===== config.mk =====
export PLATFORM = asap7
export DESIGN_NAME = wb_arbiter
export DESIGN_NICKNAME = d
export VERILOG_FILES = /design/src/rtl/wb_arbiter.sv
export SDC_FILE = /design/constraint.sdc
export NUM_CORES = 1
export LEC_CHECK = 0
export BUFFER_PORTS_ARGS = -buffer_cell BUFx2_ASAP7_75t_R
export CAP_MARGIN = 20
export CORE_UTILIZATION = 25
export CORNER = TC
export DETAILED_ROUTE_END_ITERATION = 8
export GPL_TIMING_DRIVEN = 0
export SYNTH_ARGS = -nofsm -noshare
export SYNTH_HDL_FRONTEND = slang
export SYNTH_SLANG_ARGS = --single-unit

===== constraint.sdc =====
# times in ps, capacitances in fF
create_clock -name clk -period 320 [get_ports clk]
set_input_delay 64 -clock clk [delete_from_list [all_inputs] [get_ports clk]]
set_output_delay 64 -clock clk [all_outputs]
set_load 5 [all_outputs]

===== src/rtl/wb_arbiter.sv =====
// ============================================================================
// wb_arbiter : two-source register-file writeback arbiter with per-source
//              FIFOs and round-robin grant; one registered write per cycle.
// Revision   : 1.0
// ============================================================================
`default_nettype none

module wb_arbiter #(
  parameter int DW    = 16,
  parameter int AW    = 3,
  parameter int DEPTH = 2
) (
  input  logic                       clk,
  input  logic                       rst,
  input  logic                       a_valid,
  output logic                       a_ready,
  input  logic [AW-1:0]              a_wreg,
  input  logic [DW-1:0]              a_wd,
  input  logic                       b_valid,
  output logic                       b_ready,
  input  logic [AW-1:0]              b_wreg,
  input  logic [DW-1:0]              b_wd,
  input  logic                       flush,
  output logic                       wr_en,
  output logic [AW-1:0]              wr_reg,
  output logic [DW-1:0]              wr_data,
  output logic [$clog2(DEPTH):0]     a_count,
  output logic [$clog2(DEPTH):0]     b_count,
  output logic                       busy
);

  localparam int PW = $clog2(DEPTH);
  localparam int CW = PW + 1;
  localparam int EW = AW + DW;

  typedef enum logic {SRC_A = 1'b0, SRC_B = 1'b1} src_e;

  logic [EW-1:0] a_mem [DEPTH];
  logic [EW-1:0] b_mem [DEPTH];

  logic [PW-1:0] a_rd_q, a_rd_d, a_wr_q, a_wr_d;
  logic [PW-1:0] b_rd_q, b_rd_d, b_wr_q, b_wr_d;
  logic [CW-1:0] a_cnt_q, a_cnt_d, b_cnt_q, b_cnt_d;
  src_e          last_grant_q, last_grant_d;
  logic          wr_en_q, wr_en_d;
  logic [AW-1:0] wr_reg_q, wr_reg_d;
  logic [DW-1:0] wr_data_q, wr_data_d;

  logic          a_push, b_push, a_ne, b_ne, grant_a, grant_b;
  logic [EW-1:0] a_head, b_head;

  assign a_ready = (a_cnt_q < CW'(DEPTH)) && !flush;
  assign b_ready = (b_cnt_q < CW'(DEPTH)) && !flush;
  assign a_push  = a_valid && a_ready;
  assign b_push  = b_valid && b_ready;
  assign a_ne    = (a_cnt_q != '0);
  assign b_ne    = (b_cnt_q != '0);
  assign a_head  = a_mem[a_rd_q];
  assign b_head  = b_mem[b_rd_q];

  // On a tie the source that did not win last time takes the grant.
  assign grant_a = !flush && a_ne && (!b_ne || (last_grant_q == SRC_B));
  assign grant_b = !flush && b_ne && !grant_a;

  always_comb begin
    a_rd_d       = a_rd_q;
    a_wr_d       = a_wr_q;
    b_rd_d       = b_rd_q;
    b_wr_d       = b_wr_q;
    a_cnt_d      = a_cnt_q;
    b_cnt_d      = b_cnt_q;
    last_grant_d = last_grant_q;
    wr_en_d      = 1'b0;
    wr_reg_d     = wr_reg_q;
    wr_data_d    = wr_data_q;
    if (flush) begin
      a_rd_d  = '0;
      a_wr_d  = '0;
      b_rd_d  = '0;
      b_wr_d  = '0;
      a_cnt_d = '0;
      b_cnt_d = '0;
    end else begin
      if (a_push) a_wr_d = a_wr_q + PW'(1);
      if (b_push) b_wr_d = b_wr_q + PW'(1);
      if (grant_a) a_rd_d = a_rd_q + PW'(1);
      if (grant_b) b_rd_d = b_rd_q + PW'(1);
      a_cnt_d = a_cnt_q + CW'(a_push) - CW'(grant_a);
      b_cnt_d = b_cnt_q + CW'(b_push) - CW'(grant_b);
      if (grant_a) begin
        wr_en_d      = 1'b1;
        {wr_reg_d, wr_data_d} = a_head;
        last_grant_d = SRC_A;
      end else if (grant_b) begin
        wr_en_d      = 1'b1;
        {wr_reg_d, wr_data_d} = b_head;
        last_grant_d = SRC_B;
      end
    end
  end

  // Storage needs no reset: occupancy alone decides which entries are live.
  always_ff @(posedge clk) begin
    if (a_push) a_mem[a_wr_q] <= {a_wreg, a_wd};
    if (b_push) b_mem[b_wr_q] <= {b_wreg, b_wd};
  end

  always_ff @(posedge clk or negedge rst) begin
    if (!rst) begin
      a_rd_q       <= '0;
      a_wr_q       <= '0;
      b_rd_q       <= '0;
      b_wr_q       <= '0;
      a_cnt_q      <= '0;
      b_cnt_q      <= '0;
      last_grant_q <= SRC_B;
      wr_en_q      <= 1'b0;
      wr_reg_q     <= '0;
      wr_data_q    <= '0;
    end else begin
      a_rd_q       <= a_rd_d;
      a_wr_q       <= a_wr_d;
      b_rd_q       <= b_rd_d;
      b_wr_q       <= b_wr_d;
      a_cnt_q      <= a_cnt_d;
      b_cnt_q      <= b_cnt_d;
      last_grant_q <= last_grant_d;
      wr_en_q      <= wr_en_d;
      wr_reg_q     <= wr_reg_d;
      wr_data_q    <= wr_data_d;
    end
  end

  assign wr_en   = wr_en_q;
  assign wr_reg  = wr_reg_q;
  assign wr_data = wr_data_q;
  assign a_count = a_cnt_q;
  assign b_count = b_cnt_q;
  assign busy    = a_ne || b_ne || wr_en_q;

endmodule

`default_nettype wire

-- After elaboration in Yosys (flattened, before gate mapping)
Memories as Yosys holds them, arrays and structs flattened.
Index checks and enable logic that the tools add are counted.
- flip-flop bits (word level): 29
- latch bits: 0
- bits in writable memories: 76
- ROM bits: 0
- bits of input ports: 43
- output and inout bits: 27
- word-level logic and storage cells: 68
- memories: 2
- memories (memory ; depth ; bits a word ; rd ports ; clocked after memory_dff ; write ports ; RTL line ; RTL):
    a_mem ; 2 ; 19 ; 1 ; 0 ; 1 ; 38 ; logic [EW-1:0] a_mem [DEPTH];
    b_mem ; 2 ; 19 ; 1 ; 0 ; 1 ; 39 ; logic [EW-1:0] b_mem [DEPTH];
- add/subtract/negate cells: 8
- $mul: 0
- div/mod/pow operators: 0
- $lt $le $gt $ge: 2
- equality and inequality tests: 0
- shift-type cells: 0
- mux-type cells: 23
- bitwise operators: 1
- reductions and logical operators: 22
- operators by type and width (cell ; count):
    16-bit 2-to-1 mux ; 2
    1-bit 2-to-1 mux ; 17
    2-bit nonzero test ; 7
    1-bit logical AND ; 8
    3-bit 2-to-1 mux ; 2
    1-bit adder, second input constant ; 4
    2-bit by 1-bit adder with 2-bit output ; 2
    2-bit < comparator, second input constant ; 2
    2-bit 2-to-1 mux ; 2
    2-bit by 1-bit subtractor with 2-bit output ; 2
    1-bit zero test ; 3
    1-bit logical OR ; 3
    2-bit AND reduction ; 1
    1-bit NOT ; 1

-- Logic depth before layout (Yosys ltp)
Gate-level depths: netlist (run 1).
- depth after elaboration: 9
- mapped depth: 7
- mapped depth without buffers: 4

-- Least setup slack after synthesis (run 1)
No wires, ideal clock.
- kind: flip-flop to flip-flop
- start point: register a_cnt_q[1], in the netlist a_count[1]
- end point: memory a_mem[1][11] in the netlist's numbering
- setup time: 18.1 ps
- arrival: 227.5 ps
- setup slack: 74.5 ps
- stages on the path, launching flop included: 7
- path buffers: 2
- period minus slack after synthesis: 245.5 ps
- path through: DFFASRHQNx1 NAND2x1 OR3x1 BUFx3 BUFx3 NAND2x1 OA21x2
- longest elaborated chain between the ends: 5
- ends and longest elaborated chain (what ; RTL line ; RTL):
    start: declaration ; 43 ; logic [CW-1:0] a_cnt_q, a_cnt_d, b_cnt_q, b_cnt_d;
    start signal: assignment ; 125 ; a_cnt_q <= a_cnt_d;
    2-bit < comparator ; 52 ; assign a_ready = (a_cnt_q < CW'(DEPTH)) && !flush;
    1-bit logical AND ; 52 ;
    1-bit logical AND ; 54 ; assign a_push = a_valid && a_ready;
    1-bit 2-to-1 mux ; 104 ; if (a_push) a_mem[a_wr_q] <= {a_wreg, a_wd};
    1-bit 2-to-1 mux (implied by the code) ; 104 ;
    end: declaration ; 38 ;
No other way between the ends.

-- Worst setup path in the final report (run 1)
- start point: register b_cnt_q[1], in the netlist b_count[1]
- end point: output busy
- longest elaborated chain between the ends: 3
- ends and longest elaborated chain (what ; RTL line ; RTL):
    start: declaration ; 43 ;
    start signal: assignment ; 126 ; b_cnt_q <= b_cnt_d;
    2-bit nonzero test ; 57 ; assign b_ne = (b_cnt_q != '0);
    1-bit logical OR (2 in a row) ; 139 ; assign busy = a_ne || b_ne || wr_en_q;
    end: declaration ; 29 ; output logic busy
No other way between the ends.

==> results of run 1 <==
## cells in the final DEF, fill, tap and decap left out, drive strengths merged, types with 5 or more instances in the layout
cell	n
DFFHQN	76
NOR2	23
NAND2	99
AND2	22
TIEHI	29
OA31	19
AO21	40
DFFASRHQN	29
OA211	38
INV	68
BUF	118
OR3	5
OA21	41
## layout make-up
class | instances | area (sq um)
plain buffers | 34 | 3.003
tie cells | 29 | 1.268
well taps | 124 | 3.616
fillers | 1355 | 198.6
flip-flops and latches | 105 | 33.15
repair buffers | 69 | 5.030
inverters | 67 | 2.931
clock buffers | 15 | 1.720
multi-input cells | 307 | 31.76
clock inverters | 1 | 0.07290
## cells by family (layout without fill, tap and decap cells)
family / count (synthesis) / after routing
AOI/OAI and AO/OA: 145 / 145
DFF: 105 / 105
buffers and inverters: 101 / 186
and+or+nand+nor: 157 / 157
other: 1 / 29
xor gates and xnor gates: 5 / 5
## final timing paths
kind                       cells after the start                  endpoint  slack, ps
setup / recovery                               4                      busy         19
hold / removal                                 1   wr_data[14]$_DFFE_PN0P_         12
setup reg to reg                               6    a_mem[1][16]$_DFFE_PP_         44
hold reg to reg                                2    a_mem[0][17]$_DFFE_PP_         64
max in group asynchronous                      1  last_grant_q$_DFFE_PN1P_        234
min in group clk                               2    b_mem[0][10]$_DFFE_PP_         15
## layer usage
layer / up-vias / wire [um] / GRT usage [%]
M5: 0 / 80 / 2.450
M3: 161 / 705 / 9.809
M1: 1848 / - / -
M6: 0 / 0 / 0
M7: - / 0 / 0
M4: 50 / 85 / 1.820
M2: 2537 / 703 / 12.86
## per-stage QoR
step | std cells | area (sq um) | worst slack (ps) | hold slack (ps) | total power [mW]
finish | 751 | 82.55 | 19.31 | 12.20 | 1.660
global route | 751 | 82.55 | 9.532 | 9.405 | 1.720
CTS | 751 | 82.55 | 17.21 | 12.56 | 1.669
detailed placement | 735 | 80.76 | 29.67 | 64.94 | 1.458
global placement | 735 | 80.76 | 30.85 | 64.73 | 1.455
floorplan | 542 | 72.11 | 74.47 | 37.33 | 1.322
## power groups by stage
stage                     combinational (mW)  clock (mW)  sequential, mW
final                                  0.699       0.222           0.739
after global routing                   0.733       0.236           0.750
after CTS                              0.703       0.224           0.742
after detailed placement               0.701           0           0.757
after global placement                 0.696           0           0.758
after floorplan                        0.582           0           0.740
## critical path, delay by kind of cell, from the launching register on
| kind | cells | cell delay, ps |
|---|---|---|
| buf+inv | 2 | 56 |
| flops | 1 | 59 |
| simple gates | 2 | 52 |
==> reports/qor.yml, run 1 <==
cts:
  cts_tree: "done"
  hold_buffers: 0
  post-cts-setup-buffers: 0
  cts_htree_levels: 3
  cts_root_buf: "BUFx4"
  clock_path_buffers: 2
  cts_resized: 0
  clkSlewWorstSetupHoldPaths_ps: 29
  clkLatencyLatePin_ps: 68
  cts.sink_count: 105
  cts_buffers: 9
floorplanning:
  die-area_sq_um: 354.9
  coreArea_sq_um: 281.1
  rows: 62
  start_util_pct: 25.22
  die_width_um: 18.84
  ios: 70
  fp.dieH_um: 18.84
final_layout:
  syn2layout_area_growth_pct: 16.45
  layout.nets: 665
  diodes: 0
  drive_gt1_share_pct: 39.87
  utilization_pct: 29.36
detailed_routing:
  dr.pass1.iters: 4
  first_iter_violations: 88
  wl_um: 1574
  post_drt_wl_per_cell_um: 2.096
  vias: 4596
  ant_nets: 0
  drc: 0
  viasPerCell: 6.120
critical_path:
  cpPeakStageDelay_ps: 59
  cp-start-kind: "register"
  slowest_stage: "DFFASRHQNx1"
  reg2reg_from: "a_count[1]$_DFF_PN0_"
  cp.arrival_ps: 237
  critPathMaxFanout: 8
  crit_type: "reg2out"
  cp-startpoint: "b_count[1]$_DFF_PN0_"
  critical_path_required_ps: 256
  crit_chain: "BUFx3 -> AND4x1 -> NAND2x1 -> BUFx2"
  endpoint_kind: "primary output"
synthesis:
  synthSimpleGateAreaFrac_pct: 19.48
  synth_area_per_cell_sq_um: 0.1379
  ys_seq_area_share_pct: 46.77
  ys_types: 27
  synth_xor_xnor_area_share_pct: 1.131
  syn_inst: 514
  yosysMostFrequentCell: "NAND2x1"
  synth_warnings: 1
  synth_top_area_cell: "DFFHQNx1"
  ys_top_cells_by_area: "DFFHQNx1 31%, DFFASRHQNx1 16%, NAND2x1 12%"
  netlist_area_sq_um: 70.89
  synth_commonest_cells: "99 x NAND2x1, 76 x DFFHQNx1, 67 x INVx1"
  ys_seq_elements: 105
  synth-main-ff-cell: "DFFHQNx1"
  ys_async_sr_fraction_pct: 27.62
  yosysTopAreaCellShare_pct: 31.26
  synthAdderAreaFrac_pct: 0
  synth_comb_area_leader: "compound AO/OA/AOI/OAI gates"
  synth_compound_area_share_pct: 24.19
timing:
  finalSetupTns_ps: 0
  fmax_mhz: 3326
  min_period_over_period_pct: 93.97
  finClkSkew_ps: 5.363
  maxSlewViolCount: 0
  hold_viol: 0
  setup_viol: 0
  rsz0062_at_grt: "no"
  tightest_slew_ps: 150.1
  period_minus_slack_ps: 300.7
  max_slew_margin_pct: 53.08
pwr:
  p_sw_uw: 582.2
  peakVddDrop_mv: 3.656
  intPower_mw: 1.078
  power_frac_seq_pct: 44.5
  p_per_area_nw_per_um2: 20110
  clkPwrFrac_pct: 13.4
  cellLeakagePower_nw: 62.04
  switching_share_pct: 35.07
  power.share.combinational_pct: 42.1
min_path:
  hold_class: "in2async"
global_routing:
  grt_usage_pct: 5.463
  grt_pass1_wl_um: 2386
  grt_pass1_vias: 4285
  grt_max_degree: 30
  grt_overflow: 0
placement:
  gp_congestion: 0.5494
  hpwl_um: 1172
  io_buffers: 69
outcome:
  status: "completed"
run:
  cap_violations: 0
No activity file was read; power rests on OpenSTA's default activity.
==> run 2: changes to the inputs <==
- CORE_UTILIZATION: 25 -> 57
- PLACE_DENSITY: unset -> 0.8
==> run 2 against run 1 <==
Routed wire length down 13%. Global-route usage rose by 4.3 points. Total power fell by 0.81%. Non-clock buffer count did not move. Die area down 51%. Critical path depth is 1 lower. First-iteration DRC count down 19%. Setup slack improved by 3.7 ps. Hold slack better by 0.57 ps. Critical path type unchanged.
==> reports/qor.yml, run 2 (same netlist as run 1, synthesis figures left out) <==
outcome:
  status: "completed"  # unchanged
final_layout:
  layout.nets: 665  # unchanged
  syn2layout_area_growth_pct: 14.56  # was 16.45%
  fin_area_sq_um: 81.21  # was 82.55 sq um
  final_cell_mix: "99 x NAND2x1, 90 x BUFx2, 76 x DFFHQNx1"  # was 99 x NAND2x1, 92 x BUFx2, 76 x DFFHQNx1
  drive_gt1_share_pct: 39.87  # unchanged
  final_common_cell: "NAND2x1"  # unchanged
  diodes: 0  # unchanged
pwr:
  power.share.combinational_pct: 42.6  # was 42.1%
  cellLeakagePower_nw: 61.85  # was 62.04 nW
  p_sw_uw: 583.8  # was 582.2 uW
  p_per_area_nw_per_um2: 20280  # was 20,110 nW/um^2
  power_mw: 1.647  # was 1.660 mW
  peakVddDrop_mv: 10.14  # was 3.656 mV
  power_frac_seq_pct: 44.7  # was 44.5%
  intPower_mw: 1.063  # was 1.078 mW
  clkPwrFrac_pct: 12.7  # was 13.4%
  switching_share_pct: 35.45  # was 35.07%
timing:
  rsz0062_at_grt: "no"  # unchanged
  hold_viol: 0  # unchanged
  tightest_slew_ps: 134.6  # was 150.1 ps
  min_period_over_period_pct: 92.82  # was 93.97%
  finalSetupTns_ps: 0  # unchanged
  hold_ws_ps: 12.76  # was 12.20 ps
  max_slew_margin_pct: 57.92  # was 53.08%
  setup_ws_ps: 22.97  # was 19.31 ps
  maxSlewViolCount: 0  # unchanged
  period_minus_slack_ps: 297.0  # was 300.7 ps
  fmax_mhz: 3367  # was 3326 MHz
  finClkSkew_ps: 4.546  # was 5.363 ps
  setup_viol: 0  # unchanged
critical_path:
  cp-start-kind: "register"  # unchanged
  crit_buf_inv: 1  # was 2
  cpPeakStageDelay_ps: 82  # was 59 ps
  cp_top_family: "flip-flops"  # unchanged
  critical_path_required_ps: 256  # about the same
  slowest_stage: "DFFASRHQNx1"  # unchanged
  endpoint_kind: "primary output"  # unchanged
  crit_type: "reg2out"  # unchanged
  critPathMaxFanout: 5  # was 8
  crit_chain: "AND4x1 -> NAND2x1 -> BUFx2"  # was BUFx3 -> AND4x1 -> NAND2x1 -> BUFx2
  cp.arrival_ps: 233  # was 237 ps
cts:
  clkSlewWorstSetupHoldPaths_ps: 30  # was 29 ps
  post-cts-setup-buffers: 0  # unchanged
  clkLatencyLatePin_ps: 67  # was 68 ps
  cts_htree_levels: 3  # unchanged
  cts_tree: "done"  # unchanged
  cts_root_buf: "BUFx4"  # unchanged
  hold_buffers: 0  # unchanged
  cts_buffers: 9  # unchanged
  cts.sink_count: 105  # unchanged
  cts_resized: 0  # unchanged
  clock_path_buffers: 2  # unchanged
global_routing:
  grt_overflow: 0  # unchanged
  grt_pass1_wl_um: 2165  # was 2386 um
  grt_pass1_vias: 4545  # was 4,285
  grt_max_degree: 30  # unchanged
  grt_usage_pct: 9.781  # was 5.463%
floorplanning:
  rows: 41  # was 62
  die-area_sq_um: 172.9  # was 354.9 sq um
  coreArea_sq_um: 123.1  # was 281.1 sq um
  ios: 70  # unchanged
  fp.dieH_um: 13.15  # was 18.84 um
  die_width_um: 13.15  # was 18.84 um
  start_util_pct: 57.57  # was 25.22%
placement:
  pre_cts_ws_ps: 35.78  # was 29.67 ps
  gp_congestion: 0.5481  # was 0.5494
  hpwl_um: 1012  # was 1172 um
  dpl_cell_area_sq_um: 79.53  # was 80.76 sq um
  io_buffers: 69  # unchanged
detailed_routing:
  drc: 0  # unchanged
  first_iter_violations: 71  # was 88
  post_drt_wl_per_cell_um: 1.922  # was 2.096 um
  wl_um: 1363  # was 1574 um
  dr.pass1.iters: 3  # was 4
  vias: 4759  # was 4,596
  ant_nets: 0  # unchanged
  viasPerCell: 6.712  # was 6.120
run:
  cap_violations: 0  # unchanged
min_path:
  hold_class: "in2async"  # unchanged
-- run 2: power by group through the flow --
stage / combinational, mW / sequential, mW / clock, mW
3_5_place_dp: 0.699 / 0.753 / 0
4_1_cts: 0.702 / 0.737 / 0.212
5_1_grt: 0.732 / 0.745 / 0.222
6_report: 0.701 / 0.737 / 0.209
3_3_place_gp: 0.691 / 0.752 / 0
2_1_floorplan: 0.582 / 0.740 / 0
-- run 2: area by class of cell --
type,instances,area [sq um]
buffer,34,3.003
clock buffer,12,1.371
clock inverter,4,0.3062
fill,644,41.93
inverter,67,2.931
multi-input combinational,307,31.76
sequential,105,33.15
tap,82,2.391
tie,29,1.268
timing repair buffer,69,5.030
-- run 2: routing by layer --
metal	GRT usage (%)	vias to the layer above	share of wire, %	routed length, um
M1	-	1848	-	-
M2	21.73	2585	38	513
M3	19.90	276	50	677
M4	2.521	50	8.7	118
M5	3.650	0	4.0	54
M6	0	0	0	0
M7	0	-	0	0
-- run 2: path summary, 6_finish.rpt --
path,startpoint,end,slack [ps],cells after the start
setup / recovery,a_count[0]$_DFF_PN0_,busy,23,3
hold / removal,rst,wr_data[12]$_DFFE_PN0P_,13,1
setup reg to reg,a_count[1]$_DFF_PN0_,a_mem[1][13]$_DFFE_PP_,44,6
hold reg to reg,b_mem[1][6]$_DFFE_PP_,b_mem[1][6]$_DFFE_PP_,64,2
max in group asynchronous,rst,last_grant_q$_DFFE_PN1P_,241,1
min in group clk,b_wd[8],b_mem[0][8]$_DFFE_PP_,15,2
-- run 2: metrics by stage --
| step | std cells | utilization, % |
|---|---|---|
| 3_5_place_dp | 693 | 64.59 |
| 3_3_place_gp | 693 | 64.59 |
| 4_1_cts | 709 | 65.95 |
| 6_report | 709 | 65.95 |
| 5_1_grt | 709 | 65.95 |
| 2_1_floorplan | 542 | - |
==> run 3: changes to the inputs <==
- CORE_UTILIZATION: 57 -> 58
- PLACE_DENSITY: 0.8 -> 0.81
==> run 3 against run 2 <==
Total power increased by 0.59%. Global-route usage up 0.27 points. Non-clock buffer count unchanged. Clock skew increased by 0.071 ps. Hold slack improved by 1.1 ps. Clock-buffer cell count stayed put. Critical path type unchanged. Largest cell class unchanged. Largest power group unchanged.
==> reports/qor.yml, run 3 (same netlist as run 1, synthesis figures left out) <==
critical_path:
  reg2reg_depth: 6  # unchanged
  cp.arrival_ps: 230  # was 233 ps
  ff2ff_setup_slack_ps: 42  # was 44 ps
  cpPeakStageDelay_ps: 82  # about the same
  critical_path_required_ps: 256  # about the same
  endpoint_kind: "primary output"  # unchanged
  r2r_end: "a_mem[1][13]$_DFFE_PP_"  # unchanged
  cp_top_family: "flip-flops"  # unchanged
  crit_chain: "AND4x1 -> NAND2x1 -> BUFx2"  # unchanged
  crit_type: "reg2out"  # unchanged
  critPathMaxFanout: 6  # was 5
  cp-start-kind: "register"  # unchanged
  crit_buf_inv: 1  # unchanged
  slowest_stage: "DFFASRHQNx1"  # unchanged
  reg2reg_from: "a_count[1]$_DFF_PN0_"  # unchanged
cts:
  cts.sink_count: 105  # unchanged
  clkLatencyLatePin_ps: 66  # was 67 ps
  post-cts-setup-buffers: 0  # unchanged
  clock_path_buffers: 2  # unchanged
  clkSlewWorstSetupHoldPaths_ps: 30  # about the same
  cts_htree_levels: 3  # unchanged
  cts_resized: 0  # unchanged
  cts_tree: "done"  # unchanged
  cts_buffers: 9  # unchanged
  hold_buffers: 0  # unchanged
  cts_root_buf: "BUFx4"  # unchanged
detailed_routing:
  dr_wl_m3_um: 667  # was 677 um
  ant_nets: 0  # unchanged
  post_drt_wl_per_cell_um: 1.914  # was 1.922 um
  dr.pass1.iters: 3  # unchanged
  vias: 4722  # was 4,759
  wl_um: 1353  # was 1363 um
  wl_m4_um: 120  # was 118 um
  drc: 0  # unchanged
  viasPerCell: 6.679  # was 6.712
  first_iter_violations: 110  # was 71
  wl_m2_um: 521  # was 513 um
outcome:
  status: "completed"  # unchanged
timing:
  fmax_mhz: 3398  # was 3367 MHz
  setup_ws_ps: 25.72  # was 22.97 ps
  min_period_over_period_pct: 91.96  # was 92.82%
  setup_viol: 0  # unchanged
  finalSetupTns_ps: 0  # unchanged
  maxSlewViolCount: 0  # unchanged
  finClkSkew_ps: 4.617  # was 4.546 ps
  hold_viol: 0  # unchanged
  period_minus_slack_ps: 294.3  # was 297.0 ps
  tightest_slew_ps: 133.7  # was 134.6 ps
  max_slew_margin_pct: 58.23  # was 57.92%
  rsz0062_at_grt: "no"  # unchanged
floorplanning:
  die-area_sq_um: 170.4  # was 172.9 sq um
  ios: 70  # unchanged
  start_util_pct: 59.58  # was 57.57%
  coreArea_sq_um: 119.0  # was 123.1 sq um
  rows: 40  # was 41
  fp.dieH_um: 13.06  # was 13.15 um
  die_width_um: 13.06  # was 13.15 um
min_path:
  hold_class: "in2async"  # unchanged
final_layout:
  layout.nets: 665  # unchanged
  multi_input_area_sq_um: 31.76  # unchanged
  syn2layout_area_growth_pct: 14.64  # was 14.56%
  final_common_cell: "NAND2x1"  # unchanged
  register_area_sq_um: 33.15  # unchanged
  final_cell_mix: "99 x NAND2x1, 89 x BUFx2, 76 x DFFHQNx1"  # was 99 x NAND2x1, 90 x BUFx2, 76 x DFFHQNx1
  drive_gt1_share_pct: 39.87  # unchanged
  diodes: 0  # unchanged
  fillers: 650  # was 644
pwr:
  peakVddDrop_mv: 10.71  # was 10.14 mV
  p_per_area_nw_per_um2: 20380  # was 20,280 nW/um^2
  cellLeakagePower_nw: 62.07  # was 61.85 nW
global_routing:
  grt_max_degree: 30  # unchanged
  grt_overflow: 0  # unchanged
  grt_pass1_wl_um: 2151  # was 2165 um
  grt_usage_pct: 10.05  # was 9.781%
  grt_pass1_vias: 4583  # was 4,545
run:
  cap_violations: 0  # unchanged
placement:
  hpwl_um: 995.7  # was 1012 um
  pre_cts_ws_ps: 34.87  # was 35.78 ps
  io_buffers: 69  # unchanged
  gp_congestion: 0.5561  # was 0.5481
-- run 3: cell count changes in the layout (fill, tap and decap cells not counted) --
| cell | change |
|---|---|
| BUFx10 | +1 |
| INVx4 | -1 |
| INVx3 | +1 |
| BUFx2 | -1 |
-- run 3: worst max path at each step --
stage / startpoint / endpoint / slack [ps] / cells after the start
2_1_floorplan: a_count[1]$_DFF_PN0_ / a_mem[1][11]$_DFFE_PP_ / 74 / 6
3_3_place_gp: flush / a_mem[0][18]$_DFFE_PP_ / 37 / 7
3_5_place_dp: flush / a_mem[0][18]$_DFFE_PP_ / 35 / 7
4_1_cts: a_count[1]$_DFF_PN0_ / busy / 24 / 3
5_1_grt: b_count[1]$_DFF_PN0_ / busy / 15 / 4
6_report: a_count[1]$_DFF_PN0_ / busy / 26 / 3
-- run 3: routing by layer --
layer	vias up	share of wire, %	track usage, %
M1	1848	-	-
M2	2557	39	23.20
M3	267	49	20.20
M4	50	8.9	2.452
M5	0	3.3	3.344
M6	0	0	0
M7	-	0	0
-- run 3: layout make-up --
type | instances | share of cell area (%)
buffer | 34 | 3.696
clock inverter | 4 | 0.3588
multi-input combinational | 307 | 39.07
inverter | 67 | 3.606
clock buffer | 12 | 1.848
timing repair buffer | 69 | 6.189
tie | 29 | 1.561
tap | 80 | 2.870
sequential | 105 | 40.80
-- run 3: worst reg2reg max path: stages, from the launching register on --
cell and delay (ps):
DFFASRHQNx1 82, NAND2x1 28, OR3x1 40, BUFx3 34, BUFx3 41, NAND2x1 19, OA21x2 23
-- run 3: stage by stage --
stage	hold slack [ps]	util (%)	total power, mW	area, sq um	instances
after global routing	11.18	68.31	1.710	81.27	707
after floorplan	37.33	-	1.322	72.11	542
after CTS	14.49	68.31	1.658	81.27	707
final	13.85	68.31	1.656	81.27	707
after detailed placement	65.16	66.80	1.450	79.48	691
after global placement	64.66	66.80	1.441	79.48	691
-- run 3: report_power, final --
| group | switching [mW] | internal, mW |
|---|---|---|
| Clock | 0.127 | 0.0926 |
| Combinational | 0.349 | 0.350 |
| Sequential | 0.108 | 0.630 |
